`src/rtl/plab5_mcore_mem_sec_req_arb_if.sv`:
```
// rtl/plab5_mcore_mem_sec_req_arb_if.sv - cache/memory request-response port bundle
//
// One bundle carries a full memory port: request channel (control, data,
// security level, val/rdy) and response channel (control, data, insecure
// flag, val/rdy).
//   master : the side that issues requests and consumes responses
//   slave  : the side that accepts requests and returns responses
interface plab5_mcore_mem_sec_req_arb_if #(
  parameter int p_req_cnbits  = 45,
  parameter int p_resp_cnbits = 15,
  parameter int p_data_nbits  = 32
);
  logic [p_req_cnbits-1:0]  req_control;
  logic [p_data_nbits-1:0]  req_data;
  logic                     req_sec_level;
  logic                     req_val;
  logic                     req_rdy;
  logic [p_resp_cnbits-1:0] resp_control;
  logic [p_data_nbits-1:0]  resp_data;
  logic                     resp_insecure;
  logic                     resp_val;
  logic                     resp_rdy;

  modport master (
    output req_control, req_data, req_sec_level, req_val,
    input  req_rdy,
    input  resp_control, resp_data, resp_insecure, resp_val,
    output resp_rdy
  );

  modport slave (
    input  req_control, req_data, req_sec_level, req_val,
    output req_rdy,
    output resp_control, resp_data, resp_insecure, resp_val,
    input  resp_rdy
  );
endinterface

```
`src/rtl/plab5_mcore_mem_sec_req_arb.sv`:
```
// rtl/plab5_mcore_mem_sec_req_arb.sv - two-port round-robin arbiter in front of the secure memory controller
//
// Grants one cache request at a time, forwards it (with its security level)
// to the memory controller, and passes the single outstanding response back
// to its owner combinationally. Counts insecure responses per port.
//   clk_i, reset_i    : clock, synchronous active-high reset
//   req0_if, req1_if  : cache ports (slave side)
//   mem_if            : controller port (master side); resp_insecure is the
//                       controller's insecure flag
//   resp_sec_level_o  : security level of the in-flight transaction owner
//   insec_cnt0_o/1_o  : saturating insecure-response counters
module plab5_mcore_mem_sec_req_arb #(
  parameter int p_opaque_nbits = 8,
  parameter int p_addr_nbits   = 32,
  parameter int p_data_nbits   = 32,
  parameter int p_cnt_nbits    = 8
) (
  input  logic                               clk_i,
  input  logic                               reset_i,
  plab5_mcore_mem_sec_req_arb_if.slave       req0_if,
  plab5_mcore_mem_sec_req_arb_if.slave       req1_if,
  plab5_mcore_mem_sec_req_arb_if.master      mem_if,
  output logic                               resp_sec_level_o,
  output logic [p_cnt_nbits-1:0]             insec_cnt0_o,
  output logic [p_cnt_nbits-1:0]             insec_cnt1_o
);

  // Message control fields exclude data: req = type+opaque+addr+len,
  // resp = type+opaque+test+len.
  localparam int c_len_nbits = $clog2(p_data_nbits/8);
  localparam int req_cnbits  = 3 + p_opaque_nbits + p_addr_nbits + c_len_nbits;

  typedef enum logic [1:0] {
    IDLE = 2'd0,
    SEND = 2'd1,
    WAIT = 2'd2
  } state_t;

  state_t                  state_q;
  logic                    rr_q;
  logic                    owner_q;
  logic                    lvl_q;
  logic [req_cnbits-1:0]   ctrl_q;
  logic [p_data_nbits-1:0] data_q;
  logic [p_cnt_nbits-1:0]  cnt0_q;
  logic [p_cnt_nbits-1:0]  cnt1_q;

  logic any_val;
  logic grant;
  logic owner_rdy;
  logic resp_hs;
  logic in_idle;
  logic in_send;
  logic in_wait;

  assign any_val   = req0_if.req_val || req1_if.req_val;
  // Lone requester wins; a tie goes to the round-robin pointer.
  assign grant     = (req0_if.req_val && req1_if.req_val) ? rr_q : req1_if.req_val;
  assign owner_rdy = owner_q ? req1_if.resp_rdy : req0_if.resp_rdy;
  assign resp_hs   = mem_if.resp_val && owner_rdy;

  // Reset forces every handshake output low regardless of the held state.
  assign in_idle = !reset_i && (state_q == IDLE);
  assign in_send = !reset_i && (state_q == SEND);
  assign in_wait = !reset_i && (state_q == WAIT);

  always_ff @(posedge clk_i) begin
    if (reset_i) begin
      state_q <= IDLE;
      rr_q    <= 1'b0;
      owner_q <= 1'b0;
      lvl_q   <= 1'b0;
      ctrl_q  <= '0;
      data_q  <= '0;
      cnt0_q  <= '0;
      cnt1_q  <= '0;
    end else begin
      case (state_q)
        IDLE: begin
          if (any_val) begin
            owner_q <= grant;
            lvl_q   <= grant ? req1_if.req_sec_level : req0_if.req_sec_level;
            ctrl_q  <= grant ? req1_if.req_control   : req0_if.req_control;
            data_q  <= grant ? req1_if.req_data      : req0_if.req_data;
            state_q <= SEND;
          end
        end
        SEND: begin
          if (mem_if.req_rdy) state_q <= WAIT;
        end
        WAIT: begin
          if (resp_hs) begin
            state_q <= IDLE;
            rr_q    <= ~owner_q;
            if (mem_if.resp_insecure) begin
              if (owner_q) begin
                if (cnt1_q != '1) cnt1_q <= cnt1_q + p_cnt_nbits'(1);
              end else begin
                if (cnt0_q != '1) cnt0_q <= cnt0_q + p_cnt_nbits'(1);
              end
            end
          end
        end
        default: state_q <= IDLE;
      endcase
    end
  end

  assign req0_if.req_rdy = in_idle && any_val && !grant;
  assign req1_if.req_rdy = in_idle && any_val &&  grant;

  assign mem_if.req_val       = in_send;
  assign mem_if.req_control   = ctrl_q;
  assign mem_if.req_data      = data_q;
  assign mem_if.req_sec_level = (in_send || in_wait) && lvl_q;
  assign resp_sec_level_o     = (in_send || in_wait) && lvl_q;

  // Response path is a pure pass-through; only val is steered to the owner.
  assign req0_if.resp_val      = in_wait && !owner_q && mem_if.resp_val;
  assign req1_if.resp_val      = in_wait &&  owner_q && mem_if.resp_val;
  assign req0_if.resp_control  = mem_if.resp_control;
  assign req1_if.resp_control  = mem_if.resp_control;
  assign req0_if.resp_data     = mem_if.resp_data;
  assign req1_if.resp_data     = mem_if.resp_data;
  assign req0_if.resp_insecure = mem_if.resp_insecure;
  assign req1_if.resp_insecure = mem_if.resp_insecure;
  assign mem_if.resp_rdy       = in_wait && owner_rdy;

  assign insec_cnt0_o = cnt0_q;
  assign insec_cnt1_o = cnt1_q;

endmodule

```
`src/flat_wrapper.sv`:
```
// flat-port wrapper written by rule: the top's interface ports become plain ports
module plab5_mcore_mem_sec_req_arb_flat 
#(
  parameter int p_opaque_nbits = 8,
  parameter int p_addr_nbits   = 32,
  parameter int p_data_nbits   = 32,
  parameter int p_cnt_nbits    = 8
)
  (clk_i, reset_i, resp_sec_level_o, insec_cnt0_o, insec_cnt1_o, req0_if_req_control, req0_if_req_data, req0_if_req_sec_level, req0_if_req_val, req0_if_req_rdy, req0_if_resp_control, req0_if_resp_data, req0_if_resp_insecure, req0_if_resp_val, req0_if_resp_rdy, req1_if_req_control, req1_if_req_data, req1_if_req_sec_level, req1_if_req_val, req1_if_req_rdy, req1_if_resp_control, req1_if_resp_data, req1_if_resp_insecure, req1_if_resp_val, req1_if_resp_rdy, mem_if_req_control, mem_if_req_data, mem_if_req_sec_level, mem_if_req_val, mem_if_req_rdy, mem_if_resp_control, mem_if_resp_data, mem_if_resp_insecure, mem_if_resp_val, mem_if_resp_rdy);
  plab5_mcore_mem_sec_req_arb_if #(.p_req_cnbits((3 + (8) + (32) + 2)), .p_resp_cnbits((3 + (8) + 2 + 2)), .p_data_nbits(p_data_nbits)) req0_if_i ();
  plab5_mcore_mem_sec_req_arb_if #(.p_req_cnbits((3 + (8) + (32) + 2)), .p_resp_cnbits((3 + (8) + 2 + 2)), .p_data_nbits(p_data_nbits)) req1_if_i ();
  plab5_mcore_mem_sec_req_arb_if #(.p_req_cnbits((3 + (8) + (32) + 2)), .p_resp_cnbits((3 + (8) + 2 + 2)), .p_data_nbits(p_data_nbits)) mem_if_i ();
  input  logic clk_i;
  input  logic reset_i;
  output logic resp_sec_level_o;
  output logic [p_cnt_nbits-1:0] insec_cnt0_o;
  output logic [p_cnt_nbits-1:0] insec_cnt1_o;
  input wire logic [$bits(req0_if_i.req_control)-1:0] req0_if_req_control;
  input wire logic [$bits(req0_if_i.req_data)-1:0] req0_if_req_data;
  input wire logic [$bits(req0_if_i.req_sec_level)-1:0] req0_if_req_sec_level;
  input wire logic [$bits(req0_if_i.req_val)-1:0] req0_if_req_val;
  output wire logic [$bits(req0_if_i.req_rdy)-1:0] req0_if_req_rdy;
  output wire logic [$bits(req0_if_i.resp_control)-1:0] req0_if_resp_control;
  output wire logic [$bits(req0_if_i.resp_data)-1:0] req0_if_resp_data;
  output wire logic [$bits(req0_if_i.resp_insecure)-1:0] req0_if_resp_insecure;
  output wire logic [$bits(req0_if_i.resp_val)-1:0] req0_if_resp_val;
  input wire logic [$bits(req0_if_i.resp_rdy)-1:0] req0_if_resp_rdy;
  input wire logic [$bits(req1_if_i.req_control)-1:0] req1_if_req_control;
  input wire logic [$bits(req1_if_i.req_data)-1:0] req1_if_req_data;
  input wire logic [$bits(req1_if_i.req_sec_level)-1:0] req1_if_req_sec_level;
  input wire logic [$bits(req1_if_i.req_val)-1:0] req1_if_req_val;
  output wire logic [$bits(req1_if_i.req_rdy)-1:0] req1_if_req_rdy;
  output wire logic [$bits(req1_if_i.resp_control)-1:0] req1_if_resp_control;
  output wire logic [$bits(req1_if_i.resp_data)-1:0] req1_if_resp_data;
  output wire logic [$bits(req1_if_i.resp_insecure)-1:0] req1_if_resp_insecure;
  output wire logic [$bits(req1_if_i.resp_val)-1:0] req1_if_resp_val;
  input wire logic [$bits(req1_if_i.resp_rdy)-1:0] req1_if_resp_rdy;
  output wire logic [$bits(mem_if_i.req_control)-1:0] mem_if_req_control;
  output wire logic [$bits(mem_if_i.req_data)-1:0] mem_if_req_data;
  output wire logic [$bits(mem_if_i.req_sec_level)-1:0] mem_if_req_sec_level;
  output wire logic [$bits(mem_if_i.req_val)-1:0] mem_if_req_val;
  input wire logic [$bits(mem_if_i.req_rdy)-1:0] mem_if_req_rdy;
  input wire logic [$bits(mem_if_i.resp_control)-1:0] mem_if_resp_control;
  input wire logic [$bits(mem_if_i.resp_data)-1:0] mem_if_resp_data;
  input wire logic [$bits(mem_if_i.resp_insecure)-1:0] mem_if_resp_insecure;
  input wire logic [$bits(mem_if_i.resp_val)-1:0] mem_if_resp_val;
  output wire logic [$bits(mem_if_i.resp_rdy)-1:0] mem_if_resp_rdy;
  assign req0_if_i.req_control = req0_if_req_control;
  assign req0_if_i.req_data = req0_if_req_data;
  assign req0_if_i.req_sec_level = req0_if_req_sec_level;
  assign req0_if_i.req_val = req0_if_req_val;
  assign req0_if_req_rdy = req0_if_i.req_rdy;
  assign req0_if_resp_control = req0_if_i.resp_control;
  assign req0_if_resp_data = req0_if_i.resp_data;
  assign req0_if_resp_insecure = req0_if_i.resp_insecure;
  assign req0_if_resp_val = req0_if_i.resp_val;
  assign req0_if_i.resp_rdy = req0_if_resp_rdy;
  assign req1_if_i.req_control = req1_if_req_control;
  assign req1_if_i.req_data = req1_if_req_data;
  assign req1_if_i.req_sec_level = req1_if_req_sec_level;
  assign req1_if_i.req_val = req1_if_req_val;
  assign req1_if_req_rdy = req1_if_i.req_rdy;
  assign req1_if_resp_control = req1_if_i.resp_control;
  assign req1_if_resp_data = req1_if_i.resp_data;
  assign req1_if_resp_insecure = req1_if_i.resp_insecure;
  assign req1_if_resp_val = req1_if_i.resp_val;
  assign req1_if_i.resp_rdy = req1_if_resp_rdy;
  assign mem_if_req_control = mem_if_i.req_control;
  assign mem_if_req_data = mem_if_i.req_data;
  assign mem_if_req_sec_level = mem_if_i.req_sec_level;
  assign mem_if_req_val = mem_if_i.req_val;
  assign mem_if_i.req_rdy = mem_if_req_rdy;
  assign mem_if_i.resp_control = mem_if_resp_control;
  assign mem_if_i.resp_data = mem_if_resp_data;
  assign mem_if_i.resp_insecure = mem_if_resp_insecure;
  assign mem_if_i.resp_val = mem_if_resp_val;
  assign mem_if_resp_rdy = mem_if_i.resp_rdy;
  plab5_mcore_mem_sec_req_arb #(.p_opaque_nbits(p_opaque_nbits), .p_addr_nbits(p_addr_nbits), .p_data_nbits(p_data_nbits), .p_cnt_nbits(p_cnt_nbits)) u_core (.clk_i(clk_i), .reset_i(reset_i), .req0_if(req0_if_i), .req1_if(req1_if_i), .mem_if(mem_if_i), .resp_sec_level_o(resp_sec_level_o), .insec_cnt0_o(insec_cnt0_o), .insec_cnt1_o(insec_cnt1_o));
endmodule
```
`config.mk`:
```
export PLATFORM = ihp-sg13g2
export DESIGN_NAME = plab5_mcore_mem_sec_req_arb_flat
export DESIGN_NICKNAME = d
export VERILOG_FILES = /design/src/rtl/plab5_mcore_mem_sec_req_arb_if.sv /design/src/rtl/plab5_mcore_mem_sec_req_arb.sv /design/src/flat_wrapper.sv
export SDC_FILE = /design/constraint.sdc
export NUM_CORES = 1
export LEC_CHECK = 0
export BUFFER_PORTS_ARGS = -buffer_cell sg13g2_buf_2
export CAP_MARGIN = 20
export CORE_AREA = 18 18 181 184
export CTS_CLUSTER_DIAMETER = 60
export DETAILED_ROUTE_END_ITERATION = 8
export DIE_AREA = 0 0 199 202
export HOLD_SLACK_MARGIN = 0.12
export MAX_ROUTING_LAYER = Metal4
export PLACE_DENSITY = 0.74
export SKIP_CTS_REPAIR_TIMING = 1
export SYNTH_ARGS = -nofsm -noshare
export SYNTH_HDL_FRONTEND = slang
export SYNTH_SLANG_ARGS = --single-unit
```
`constraint.sdc`:
```
create_clock -name clk_i -period 1.05 [get_ports clk_i]
set_input_delay 0.21 -clock clk_i [delete_from_list [all_inputs] [get_ports clk_i]]
set_output_delay 0.21 -clock clk_i [all_outputs]
set_load 0.02 [all_outputs]
```
* Word level (Yosys, flattened, before mapping) *
Index checks and enable logic that the tools add are counted.

operators by class
  add/sub/neg operators = 2
  equality and inequality tests = 7
  muxes and demuxes = 9
  bitwise logic cells = 1
  reductions and logical operators = 25

operators with widths
  cell                   number
  $mux W45               1
  $mux W32               1
  $add A8 B1 Y8 const B  2
  $ne A8 B8 Y1 const B   2
  $logic_and A1 B1 Y1    14
  $reduce_and A5 Y1      2
  $mux W2                3
  $pmux W2 S3            1
  $ne A2 B1 Y1 const B   2
  $reduce_and A2 Y1      2
  $logic_not A1 Y1       3
  $mux W1                3
  $reduce_and A3 Y1      1
  $eq A2 B1 Y1 const B   1
  $eq A2 B2 Y1 const B   1
  $logic_not A2 Y1       1
  $logic_or A1 B1 Y1     2
  $ne A2 B2 Y1 const B   1
  $not A1 Y1             1

storage, ports and cells
  bits in registers = 98
  bits of input ports = 212
  output and inout port bits = 197
  logic and storage cells = 52

* Depth between registers and ports, before layout *
Gate-level depths: netlist (run 1).

  depth after elaboration = 4
  mapped depth = 7
  gate-level depth less buffers = 4

* Worst setup path before layout (run 1) *
No wires, ideal clock.

  path type = input port to output port
  from = in reset_i
  to = out resp_sec_level_o
  arrival time = 1,057 ps
  data required time = 840 ps
  path slack = -217 ps
  stages on the path = 5
  buffers on the path = 4
  cells stage by stage = buf_2 > buf_1 > buf_1 > nor3_1 > buf_1

on the way
  longest elaborated chain between the ends = 4
  elaborated cells on any way between the ends = 5

ends and longest elaborated chain
  item                                           line                                                                  RTL
  from (decl)                                    flat_wrapper.sv:14                                                    input logic reset_i;
  $logic_not A1 Y1 *                             plab5_mcore_mem_sec_req_arb.sv:64, plab5_mcore_mem_sec_req_arb.sv:65
  $logic_and A1 B1 Y1, on equally long branches  plab5_mcore_mem_sec_req_arb.sv:64, plab5_mcore_mem_sec_req_arb.sv:65
  $logic_or A1 B1 Y1 *                           --
  $logic_and A1 B1 Y1 *                          --
  to (decl)                                      flat_wrapper.sv:15                                                    output logic resp_sec_level_o;

Every way passes the cells marked *; elsewhere a longest branch is shown, timed or not.

* Worst setup path after layout (run 1) *
  from = reg u_core.rr_q
  to = out req0_if_req_rdy

on the way
  longest elaborated chain between the ends = 3

ends and longest elaborated chain
  item                    line                                RTL
  from (decl)             plab5_mcore_mem_sec_req_arb.sv:40   logic rr_q;
  from (signal assigned)  plab5_mcore_mem_sec_req_arb.sv:94   rr_q <= ~owner_q;
  $mux W1                 plab5_mcore_mem_sec_req_arb.sv:58   assign grant = (req0_if.req_val && req1_if.req_val) ? rr_q : req1_if.req_val;
  $logic_not A1 Y1        plab5_mcore_mem_sec_req_arb.sv:109  assign req0_if.req_rdy = in_idle && any_val && !grant;
  $logic_and A1 B1 Y1     plab5_mcore_mem_sec_req_arb.sv:109
  to (decl)               flat_wrapper.sv:22                  output wire logic [$bits(req0_if_i.req_rdy)-1:0] req0_if_req_rdy;

No other way between the ends.

==> results of run 1 <==
-- Yosys cell counts --
cell / count / area [um^2]
tiehi: 1 / 7.26
nand3b_1: 1 / 12.7
inv_1: 86 / 468
dfrbpq_1: 98 / 4800
or4_1: 2 / 29.0
nand3_1: 9 / 81.6
buf_8: 2 / 47.2
and3_1: 6 / 76.2
nand4_1: 1 / 10.9
mux2_1: 81 / 1470
and2_1: 7 / 63.5
nand2_1: 9 / 65.3
o21ai_1: 7 / 63.5
a22oi_1: 1 / 10.8
a21oi_1: 9 / 81.6
nor3_1: 92 / 835
nor4_1: 1 / 10.9
buf_1: 131 / 951
nand2b_2: 1 / 14.5
buf_2: 5 / 45.4
a221oi_1: 1 / 14.5
nor2_1: 9 / 65.3
nor2b_1: 6 / 54.4
or2_1: 2 / 18.1
nor3_2: 1 / 16.3
a21o_1: 78 / 991
nor4_2: 2 / 43.5
and4_1: 7 / 102
-- area by class of cell --
type,count,share of cell area
Tie cell,98,0.0471
Clock inverter,14,0.00504
Timing Repair Buffer,383,0.270
Multi-Input combinational cell,333,0.279
Sequential cell,98,0.318
Clock buffer,17,0.0496
Inverter,86,0.0311
-- worst min-delay path by stage --
| stage | startpoint | to | slack (ns) | cells past startpoint |
|---|---|---|---|---|
| after floorplan | mem_if_req_rdy | u_core.state_q[0] | 0.29 | 1 |
| after global placement | u_core.insec_cnt1_o[5] | u_core.insec_cnt1_o[5] | 0.31 | 2 |
| after detailed placement | u_core.insec_cnt0_o[4] | u_core.insec_cnt0_o[4] | 0.32 | 2 |
| after CTS | mem_if_req_rdy | u_core.state_q[0] | 0.08 | 2 |
| after global routing | req1_if_req_control[9] | u_core.mem_if.req_control[9] | 0.18 | 3 |
| final | req0_if_req_data[5] | u_core.mem_if.req_data[5] | 0.20 | 3 |
-- registers in the layout, indices dropped and copies added (netlist names) --
signal and count:
u_core.mem_if.req_control 45, u_core.mem_if.req_data 32, u_core.insec_cnt0_o 8, u_core.insec_cnt1_o 8
u_core.state_q 2, u_core.lvl_q 1, u_core.owner_q 1, u_core.rr_q 1
-- per-stage QoR --
step	instances	setup slack [ns]	TNS [ns]	util	cell area, um^2
floorplan	753	-0.0180	-1.30	-	11200
detailed placement	981	-0.206	-11.53	0.522	13800
global route	1029	-0.360	-16.31	0.571	15100
finish	1029	-0.278	-10.70	0.571	15100
CTS	1012	-0.397	-6.63	0.553	14600
global placement	981	-0.197	-11.83	0.522	13800
-- cell usage in the layout (no fill, tap or decap), types with 2 or more instances in the layout --
cell      Yosys  routed
tiehi         1      98
nor2b_1       6       4
and2_1        7       6
nor2_2        0       3
buf_1       131      56
and3_1        6       6
buf_16        0      22
buf_2         5     282
dfrbpq_1     98      94
nor3_1       92      87
and4_1        7       7
nor3_2        1       6
o21ai_1       7       7
nor4_2        2       3
mux2_1       81      80
inv_1        86      99
nor2b_2       0       2
nand2_1       9       6
or2_1         2       2
buf_8         2      32
or4_1         2       2
nor2_1        9       6
nand2_2       0       3
a21oi_1       9       9
nand3_1       9       9
dfrbpq_2      0       4
a21o_1       78      78
buf_4         0       7
-- power breakdown --
group          internal, mW  switching (mW)
sequential             5.48           0.109
combinational         0.995           0.881
clock                  2.32            1.15
total                  8.80            2.14
-- worst register-to-register path, delay by kind of cell, from the launching register on --
| kind | cells | stage delay [ns] |
|---|---|---|
| multiplexers | 1 | 0.17 |
| AO/OA/AOI/OAI | 2 | 0.31 |
| flip-flops | 1 | 0.18 |
| buffers and inverters | 5 | 0.52 |
-- cell families (layout without fill, tap and decap cells) --
| group | after synthesis | count (layout) | share of synthesized area |
|---|---|---|---|
| muxes | 81 | 81 | 0.141 |
| and+or+nand+nor | 156 | 156 | 0.143 |
| DFF | 98 | 98 | 0.459 |
| AOI/OAI and AO/OA | 96 | 96 | 0.111 |
| buffers and inverters | 224 | 500 | 0.145 |
| other | 1 | 98 | 0.000695 |
-- routing by layer --
metal,vias up,part of all wire,GRT usage
Metal1,2805,-,-
Metal2,2289,0.53,0.202
Metal3,117,0.45,0.136
Metal4,0,0.029,0.00495
Metal5,-,0,-
==> results.sh, run 1 <==
export IMPL_cp_end_kind="primary output"
export IMPL_reg2reg_from="u_core.rr_q"
export IMPL_arrival_ns=1.12
export IMPL_regArea_um2=4810
export IMPL_yosysUniqueCellTypes=28
export IMPL_dieArea_um2=40200
export IMPL_synthCells=656
export IMPL_die_h_um=202
export IMPL_cts_root_buf="buf_8"
export IMPL_crit_buf_inv=4
export IMPL_ir_drop_v=0.0154
export IMPL_area_growth_pct=44.6
export IMPL_post_drt_wl_per_cell_um=25.7
export IMPL_n_tap_cell=0
export IMPL_r2r_setup_slack_ns=-0.23
export IMPL_drt_metal2_wl_mm=13.9
export IMPL_antenna_cells=0
export IMPL_cp_data_required_time_ns=0.84
export IMPL_rr_endpoint="u_core.mem_if.req_control[11]"
export IMPL_fmax_ghz=0.753
export IMPL_finalSetupViolCount=81
export IMPL_grt_usage=0.116
export IMPL_hold_viol=0
export IMPL_htree_num_levels=4
export IMPL_path_common_cell="buf_8"
export IMPL_slew_violations=0
export IMPL_path_cells="o21ai_1, buf_8, buf_16, buf_8, and2_2, buf_8"
export IMPL_worstSetupPathType="reg2out"
export IMPL_startpoint_type="flip-flop"
export IMPL_viasPerCell=5.06
export IMPL_finClkSkew_ns=0.00329
export IMPL_cap_viol_max_count=0
export IMPL_crit_family="buffers and inverters"
export IMPL_status="finished, violations left"
export IMPL_syn_area_um2=10400
export IMPL_period_minus_slack_ns=1.33
export IMPL_clock_sinks=98
export IMPL_crit_slowest_cell="o21ai_1"
export IMPL_antenna_found_initial=0
export IMPL_syn_avg_cell_area_um2=15.9
export IMPL_wl_metal3_mm=11.8
export IMPL_violations="max-fanout violations, negative setup slack"
export IMPL_whs_ns=0.203
export IMPL_via_count=5211
export IMPL_drt_iter0_drc=185
export IMPL_core_region_area_um2=26400
export IMPL_grt_ovfl_total=0
export IMPL_nets=1229
export IMPL_grt_pass1_wl_mm=38.8
export IMPL_total_power_mw=10.9
export IMPL_cp_slowest_stage_delay_ns=0.19
export IMPL_yosys_warnings=1
export IMPL_cts_buffer_depth=2
export IMPL_rsz0062_at_grt="yes"
export IMPL_multi_input_area_um2=4210
export IMPL_drc=0
export IMPL_grt_pass1_vias=5599
export IMPL_crit_cells=6
export IMPL_place_hpwl_mm=21.6
export IMPL_num_io_pins=409
export IMPL_first_pass_iters=4
export IMPL_fin_crit_sh=1.26
export IMPL_cts_tree="built"
export IMPL_die_w_um=199
export IMPL_reg2regPathDepth=8
export IMPL_start_util=0.395
export IMPL_relSlewSlack=0.914
export IMPL_ant_nets=0
export IMPL_drv_fanout=1
export IMPL_setup_slack_ns=-0.278
export IMPL_drive_gt1_frac=0.358
export IMPL_portBuffers=267
export IMPL_tightest_slew_ns=0.215
export IMPL_power_static_leakage_nw=818
export IMPL_gp_congestion=0.750
export IMPL_num_fill_cells=1454
export IMPL_drt_total_wl_mm=26.5
export IMPL_yosysSeqAreaShare=0.459
export IMPL_path_clk_slew_ns=0.03
export IMPL_grt_max_degree=17
export IMPL_p_per_area_nw_per_um2=724
export IMPL_hold_class="in2reg"
export IMPL_endpoint="req0_if_req_rdy"
export IMPL_clock_latency_ns=0.29
export IMPL_synth_seq_cells=98
export IMPL_wl_metal4_um=756
export IMPL_fp_row_count=43
export IMPL_cts_buffers=17
export IMPL_critPathMaxFanout=5
export IMPL_cp_startpoint="u_core.rr_q"
Power figures use the tool's default switching activity.
==> run 2: changes to the inputs <==
- SETUP_SLACK_MARGIN: default -> 0.02
==> run 2 against run 1 <==
- critical path type unchanged
- sequential cell count did not move
- highest routed layer unchanged
- the run still ends with max-fanout violations, negative setup slack unresolved
- register-to-register slack improved by 0.02 ns
- power rose by 0.29%
- first-iteration DRC count fell by 1.1%
- via count rose by 1.1%
- routed wire length rose by 0.34%
- critical endpoint unchanged
- count of clock-buffer cells in the layout did not move
==> results.sh, run 2 (synthesis gave the netlist of run 1 again) <==
export IMPL_cts_buffer_depth=2
export IMPL_cts_tree="built"
export IMPL_crit_buf_inv=4
export IMPL_critPathMaxFanout=5
export IMPL_clock_latency_ns=0.29
export IMPL_largest_reg_flops=45
export IMPL_dieArea_um2=40200
export IMPL_cp_slowest_stage_delay_ns=0.18
export IMPL_n_tap_cell=0
export IMPL_cap_viol_max_count=0
export IMPL_drt_total_wl_mm=26.6
export IMPL_fin_cells=1034
export IMPL_wl_metal4_um=586
export IMPL_nets=1234
export IMPL_num_fill_cells=1446
export IMPL_finClkSkew_ns=0.00336
export IMPL_min_to="u_core.mem_if.req_data[5]"
export IMPL_drive_gt1_frac=0.363
export IMPL_path_common_cell="buf_8"
export IMPL_cp_data_required_time_ns=0.84
export IMPL_grt_pass1_wl_mm=38.8
export IMPL_cp_end_kind="primary output"
export IMPL_grt_max_degree=17
export IMPL_status="finished, violations left"
export IMPL_drv_fanout=1
export IMPL_htree_num_levels=4
export IMPL_startpoint_type="flip-flop"
export IMPL_fmax_ghz=0.763
export IMPL_area_growth_pct=45.7
export IMPL_drc=0
export IMPL_worstSetupPathType="reg2out"
export IMPL_r2r_setup_slack_ns=-0.21
export IMPL_fp_row_count=43
export IMPL_drt_iter0_drc=183
export IMPL_drt_metal2_wl_mm=14.1
export IMPL_relSlewSlack=0.921
export IMPL_path_cells="o21ai_1, buf_8, buf_16, buf_8, and2_2, buf_8"
export IMPL_dpl_cell_count=981
export IMPL_die_w_um=199
export IMPL_ant_nets=0
export IMPL_num_io_pins=409
export IMPL_core_region_area_um2=26400
export IMPL_hold_class="in2reg"
export IMPL_power_static_leakage_nw=814
export IMPL_setup_slack_ns=-0.261
export IMPL_rr_endpoint="u_core.mem_if.req_control[11]"
export IMPL_tightest_slew_ns=0.199
export IMPL_fin_crit_sh=1.25
export IMPL_crit_slowest_cell="dfrbpq_1"
export IMPL_arrival_ns=1.10
export IMPL_finalSetupViolCount=78
export IMPL_portBuffers=267
export IMPL_post_drt_wl_per_cell_um=25.7
export IMPL_violations="max-fanout violations, negative setup slack"
export IMPL_grt_ovfl_total=0
export IMPL_path_clk_slew_ns=0.03
export IMPL_reg2reg_from="u_core.rr_q"
export IMPL_antenna_cells=0
export IMPL_clock_sinks=98
export IMPL_ir_drop_v=0.0153
export IMPL_slew_violations=0
export IMPL_rsz0062_at_grt="yes"
export IMPL_start_util=0.395
export IMPL_final_common_cell="buf_2"
export IMPL_grt_pass1_vias=5599
export IMPL_crit_family="buffers and inverters"
export IMPL_cts_root_buf="buf_8"
export IMPL_gp_congestion=0.750
export IMPL_mostFrequentLayoutCells="283 x buf_2, 99 x inv_1, 98 x tiehi, 94 x dfrbpq_1, 86 x nor3_1"
export IMPL_die_h_um=202
export IMPL_whs_ns=0.203
export IMPL_period_minus_slack_ns=1.31
export IMPL_holdCritStartpoint="req0_if_req_data[5]"
export IMPL_grt_usage=0.116
export IMPL_hold_viol=0
export IMPL_viasPerCell=5.09
export IMPL_wl_metal3_mm=11.9
export IMPL_place_hpwl_mm=21.6
export IMPL_via_count=5266
export IMPL_first_pass_iters=4
export IMPL_cts_buffers=17
export IMPL_antenna_found_initial=0
export IMPL_reg2regPathDepth=8
export IMPL_hold_depth=3
export IMPL_p_per_area_nw_per_um2=721
## run 2: stage by stage
step | instance area (um^2) | util | setup TNS, ns | total power, mW | setup WS, ns
6_report | 15200 | 0.576 | -9.72 | 11.0 | -0.261
3_3_place_gp | 13800 | 0.522 | -11.83 | 7.39 | -0.197
2_1_floorplan | 11200 | - | -1.30 | 6.68 | -0.0180
3_5_place_dp | 13800 | 0.522 | -11.53 | 7.41 | -0.206
5_1_grt | 15200 | 0.576 | -16.43 | 11.4 | -0.359
4_1_cts | 14600 | 0.553 | -6.63 | 10.9 | -0.397
## run 2: worst min-delay path, stage by stage
cell and delay (ns):
buf_2 0.05, mux2_1 0.08, a21o_1 0.09
## run 2: area by class of cell
| type | count | area (um^2) | share of cell area |
|---|---|---|---|
| Sequential cell | 98 | 4810 | 0.316 |
| Multi-Input combinational cell | 333 | 4220 | 0.277 |
| Timing Repair Buffer | 388 | 4190 | 0.275 |
| Clock buffer | 17 | 749 | 0.0492 |
| Tie cell | 98 | 711 | 0.0467 |
| Inverter | 86 | 470 | 0.0309 |
| Clock inverter | 14 | 76.2 | 0.00500 |
## run 2: how the worst max path moves through the flow
stage | cells past startpoint | to | startpoint | slack, ns
after CTS | 4 | req0_if_req_rdy | u_core.state_q[1] | -0.40
final | 6 | req0_if_req_rdy | u_core.rr_q | -0.26
after global placement | 7 | u_core.mem_if.req_control[24] | req0_if_req_val | -0.20
after detailed placement | 8 | u_core.mem_if.req_control[14] | req0_if_req_val | -0.21
after floorplan | 6 | u_core.lvl_q | req0_if_req_val | -0.02
after global routing | 6 | req0_if_req_rdy | u_core.rr_q | -0.36
## run 2: where the power goes
group	total, mW	switching, mW	internal (mW)
clock	3.48	1.16	2.32
combinational	1.91	0.886	1.02
sequential	5.59	0.109	5.48
total	11.0	2.15	8.82
## run 2: metal layers
metal	vias to the layer above	global-route usage	part of all wire
Metal5	-	-	0
Metal4	0	0.00495	0.022
Metal3	98	0.136	0.45
Metal2	2351	0.202	0.53
Metal1	2817	-	-
==> run 3: changes to the inputs <==
- RECOVER_POWER: default -> 50
==> run 3 against run 2 <==
- the run still ends with max-fanout violations, negative setup slack unresolved
- cell area barely moved
- sequential share of layout area about the same
- largest power group unchanged
- critical path depth unchanged
- power barely moved
- cell count unchanged
- global-route usage unchanged
==> results.sh, run 3 (synthesis gave the netlist of run 1 again) <==
export IMPL_status="finished, violations left"
export IMPL_via_count=5258
export IMPL_drc=0
export IMPL_fp_row_count=43
export IMPL_ir_drop_v=0.0153
export IMPL_viasPerCell=5.09
export IMPL_cp_end_kind="primary output"
export IMPL_hold_class="in2reg"
export IMPL_critPathMaxFanout=5
export IMPL_setup_slack_ns=-0.261
export IMPL_total_power_mw=11.0
export IMPL_rsz0062_at_grt="yes"
export IMPL_path_clk_slew_ns=0.03
export IMPL_final_common_cell="buf_2"
export IMPL_drive_gt1_frac=0.357
export IMPL_core_region_area_um2=26400
export IMPL_arrival_ns=1.10
export IMPL_slew_violations=0
export IMPL_fmax_ghz=0.763
export IMPL_start_util=0.395
export IMPL_cap_viol_max_count=0
export IMPL_first_pass_iters=4
export IMPL_die_w_um=199
export IMPL_grt_pass1_vias=5599
export IMPL_portBuffers=267
export IMPL_antenna_found_initial=0
export IMPL_finalSetupViolCount=78
export IMPL_largest_reg_flops=45
export IMPL_area_growth_pct=45.6
export IMPL_dieArea_um2=40200
export IMPL_htree_num_levels=4
export IMPL_clock_sinks=98
export IMPL_violations="max-fanout violations, negative setup slack"
export IMPL_holdCritStartpoint="req0_if_req_data[5]"
export IMPL_mostFrequentLayoutCells="277 x buf_2, 99 x inv_1, 98 x tiehi, 94 x dfrbpq_1, 86 x nor3_1"
export IMPL_n_tap_cell=0
export IMPL_p_per_area_nw_per_um2=721
export IMPL_relSlewSlack=0.921
export IMPL_startpoint_type="flip-flop"
export IMPL_antenna_cells=0
export IMPL_cts_root_buf="buf_8"
export IMPL_grt_max_degree=17
export IMPL_die_h_um=202
export IMPL_placed_area_um2=13800
export IMPL_drv_fanout=1
export IMPL_gp_congestion=0.750
export IMPL_cts_buffers=17
export IMPL_grt_usage=0.116
export IMPL_grt_ovfl_total=0
export IMPL_power_static_leakage_nw=814
export IMPL_nets=1234
export IMPL_cp_data_required_time_ns=0.84
export IMPL_worstSetupPathType="reg2out"
export IMPL_post_place_ws_ns=-0.206
export IMPL_post_drt_wl_per_cell_um=25.7
export IMPL_reg2reg_from="u_core.rr_q"
export IMPL_cp_startpoint="u_core.rr_q"
export IMPL_ant_nets=0
export IMPL_fin_area_um2=15200
export IMPL_fin_crit_sh=1.25
export IMPL_num_fill_cells=1451
export IMPL_grt_pass1_wl_mm=38.8
export IMPL_period_minus_slack_ns=1.31
export IMPL_place_hpwl_mm=21.6
export IMPL_cts_tree="built"
export IMPL_num_io_pins=409
export IMPL_drt_iter0_drc=185
export IMPL_tightest_slew_ns=0.199
export IMPL_hold_viol=0
export IMPL_finClkSkew_ns=0.00324
export IMPL_clock_latency_ns=0.29
export IMPL_cts_buffer_depth=2
export IMPL_drt_total_wl_mm=26.6
run 3: layout make-up:
| type | count | area [um^2] | area share |
|---|---|---|---|
| repair buffers | 388 | 4180 | 0.275 |
| multi-input cells | 333 | 4220 | 0.277 |
| clock inverters | 14 | 76.2 | 0.00501 |
| clock buffers | 17 | 749 | 0.0492 |
| tie cells | 98 | 711 | 0.0467 |
| flip-flops and latches | 98 | 4810 | 0.316 |
| inverters | 86 | 470 | 0.0309 |
run 3: worst paths after layout:
| kind | slack [ns] | endpoint | cells after the start |
|---|---|---|---|
| worst min register to register | 0.33 | u_core.insec_cnt0_o[4] | 2 |
| worst max register to register | -0.21 | u_core.mem_if.req_control[11] | 8 |
| worst min-delay path | 0.20 | u_core.mem_if.req_data[5] | 3 |
| worst max-delay path | -0.26 | req0_if_req_rdy | 6 |
run 3: metal layers:
layer / up-vias / GRT usage / routed length (um)
Metal1: 2816 / - / -
Metal4: 0 / 0.00495 / 610
Metal2: 2342 / 0.202 / 14100
Metal3: 100 / 0.136 / 11900
Metal5: - / - / 0
run 3: power breakdown:
group / internal [mW] / switching (mW)
Combinational: 1.02 / 0.886
Sequential: 5.48 / 0.108
Clock: 2.32 / 1.15
Total: 8.82 / 2.15
run 3: critical path: stages (launching register included):
cell and delay, ns:
dfrbpq_1 0.18, o21ai_1 0.18, buf_8 0.14, buf_16 0.07, buf_8 0.06, and2_2 0.10
buf_8 0.08
run 3: stage by stage:
| stage | cells | hold WS, ns | utilization | setup TNS (ns) |
|---|---|---|---|---|
| 5_1_grt | 1034 | 0.177 | 0.575 | -16.43 |
| 2_1_floorplan | 753 | 0.291 | - | -1.30 |
| 4_1_cts | 1012 | 0.0766 | 0.553 | -6.63 |
| 6_report | 1034 | 0.203 | 0.575 | -9.72 |
| 3_5_place_dp | 981 | 0.317 | 0.522 | -11.53 |
| 3_3_place_gp | 981 | 0.307 | 0.522 | -11.83 |
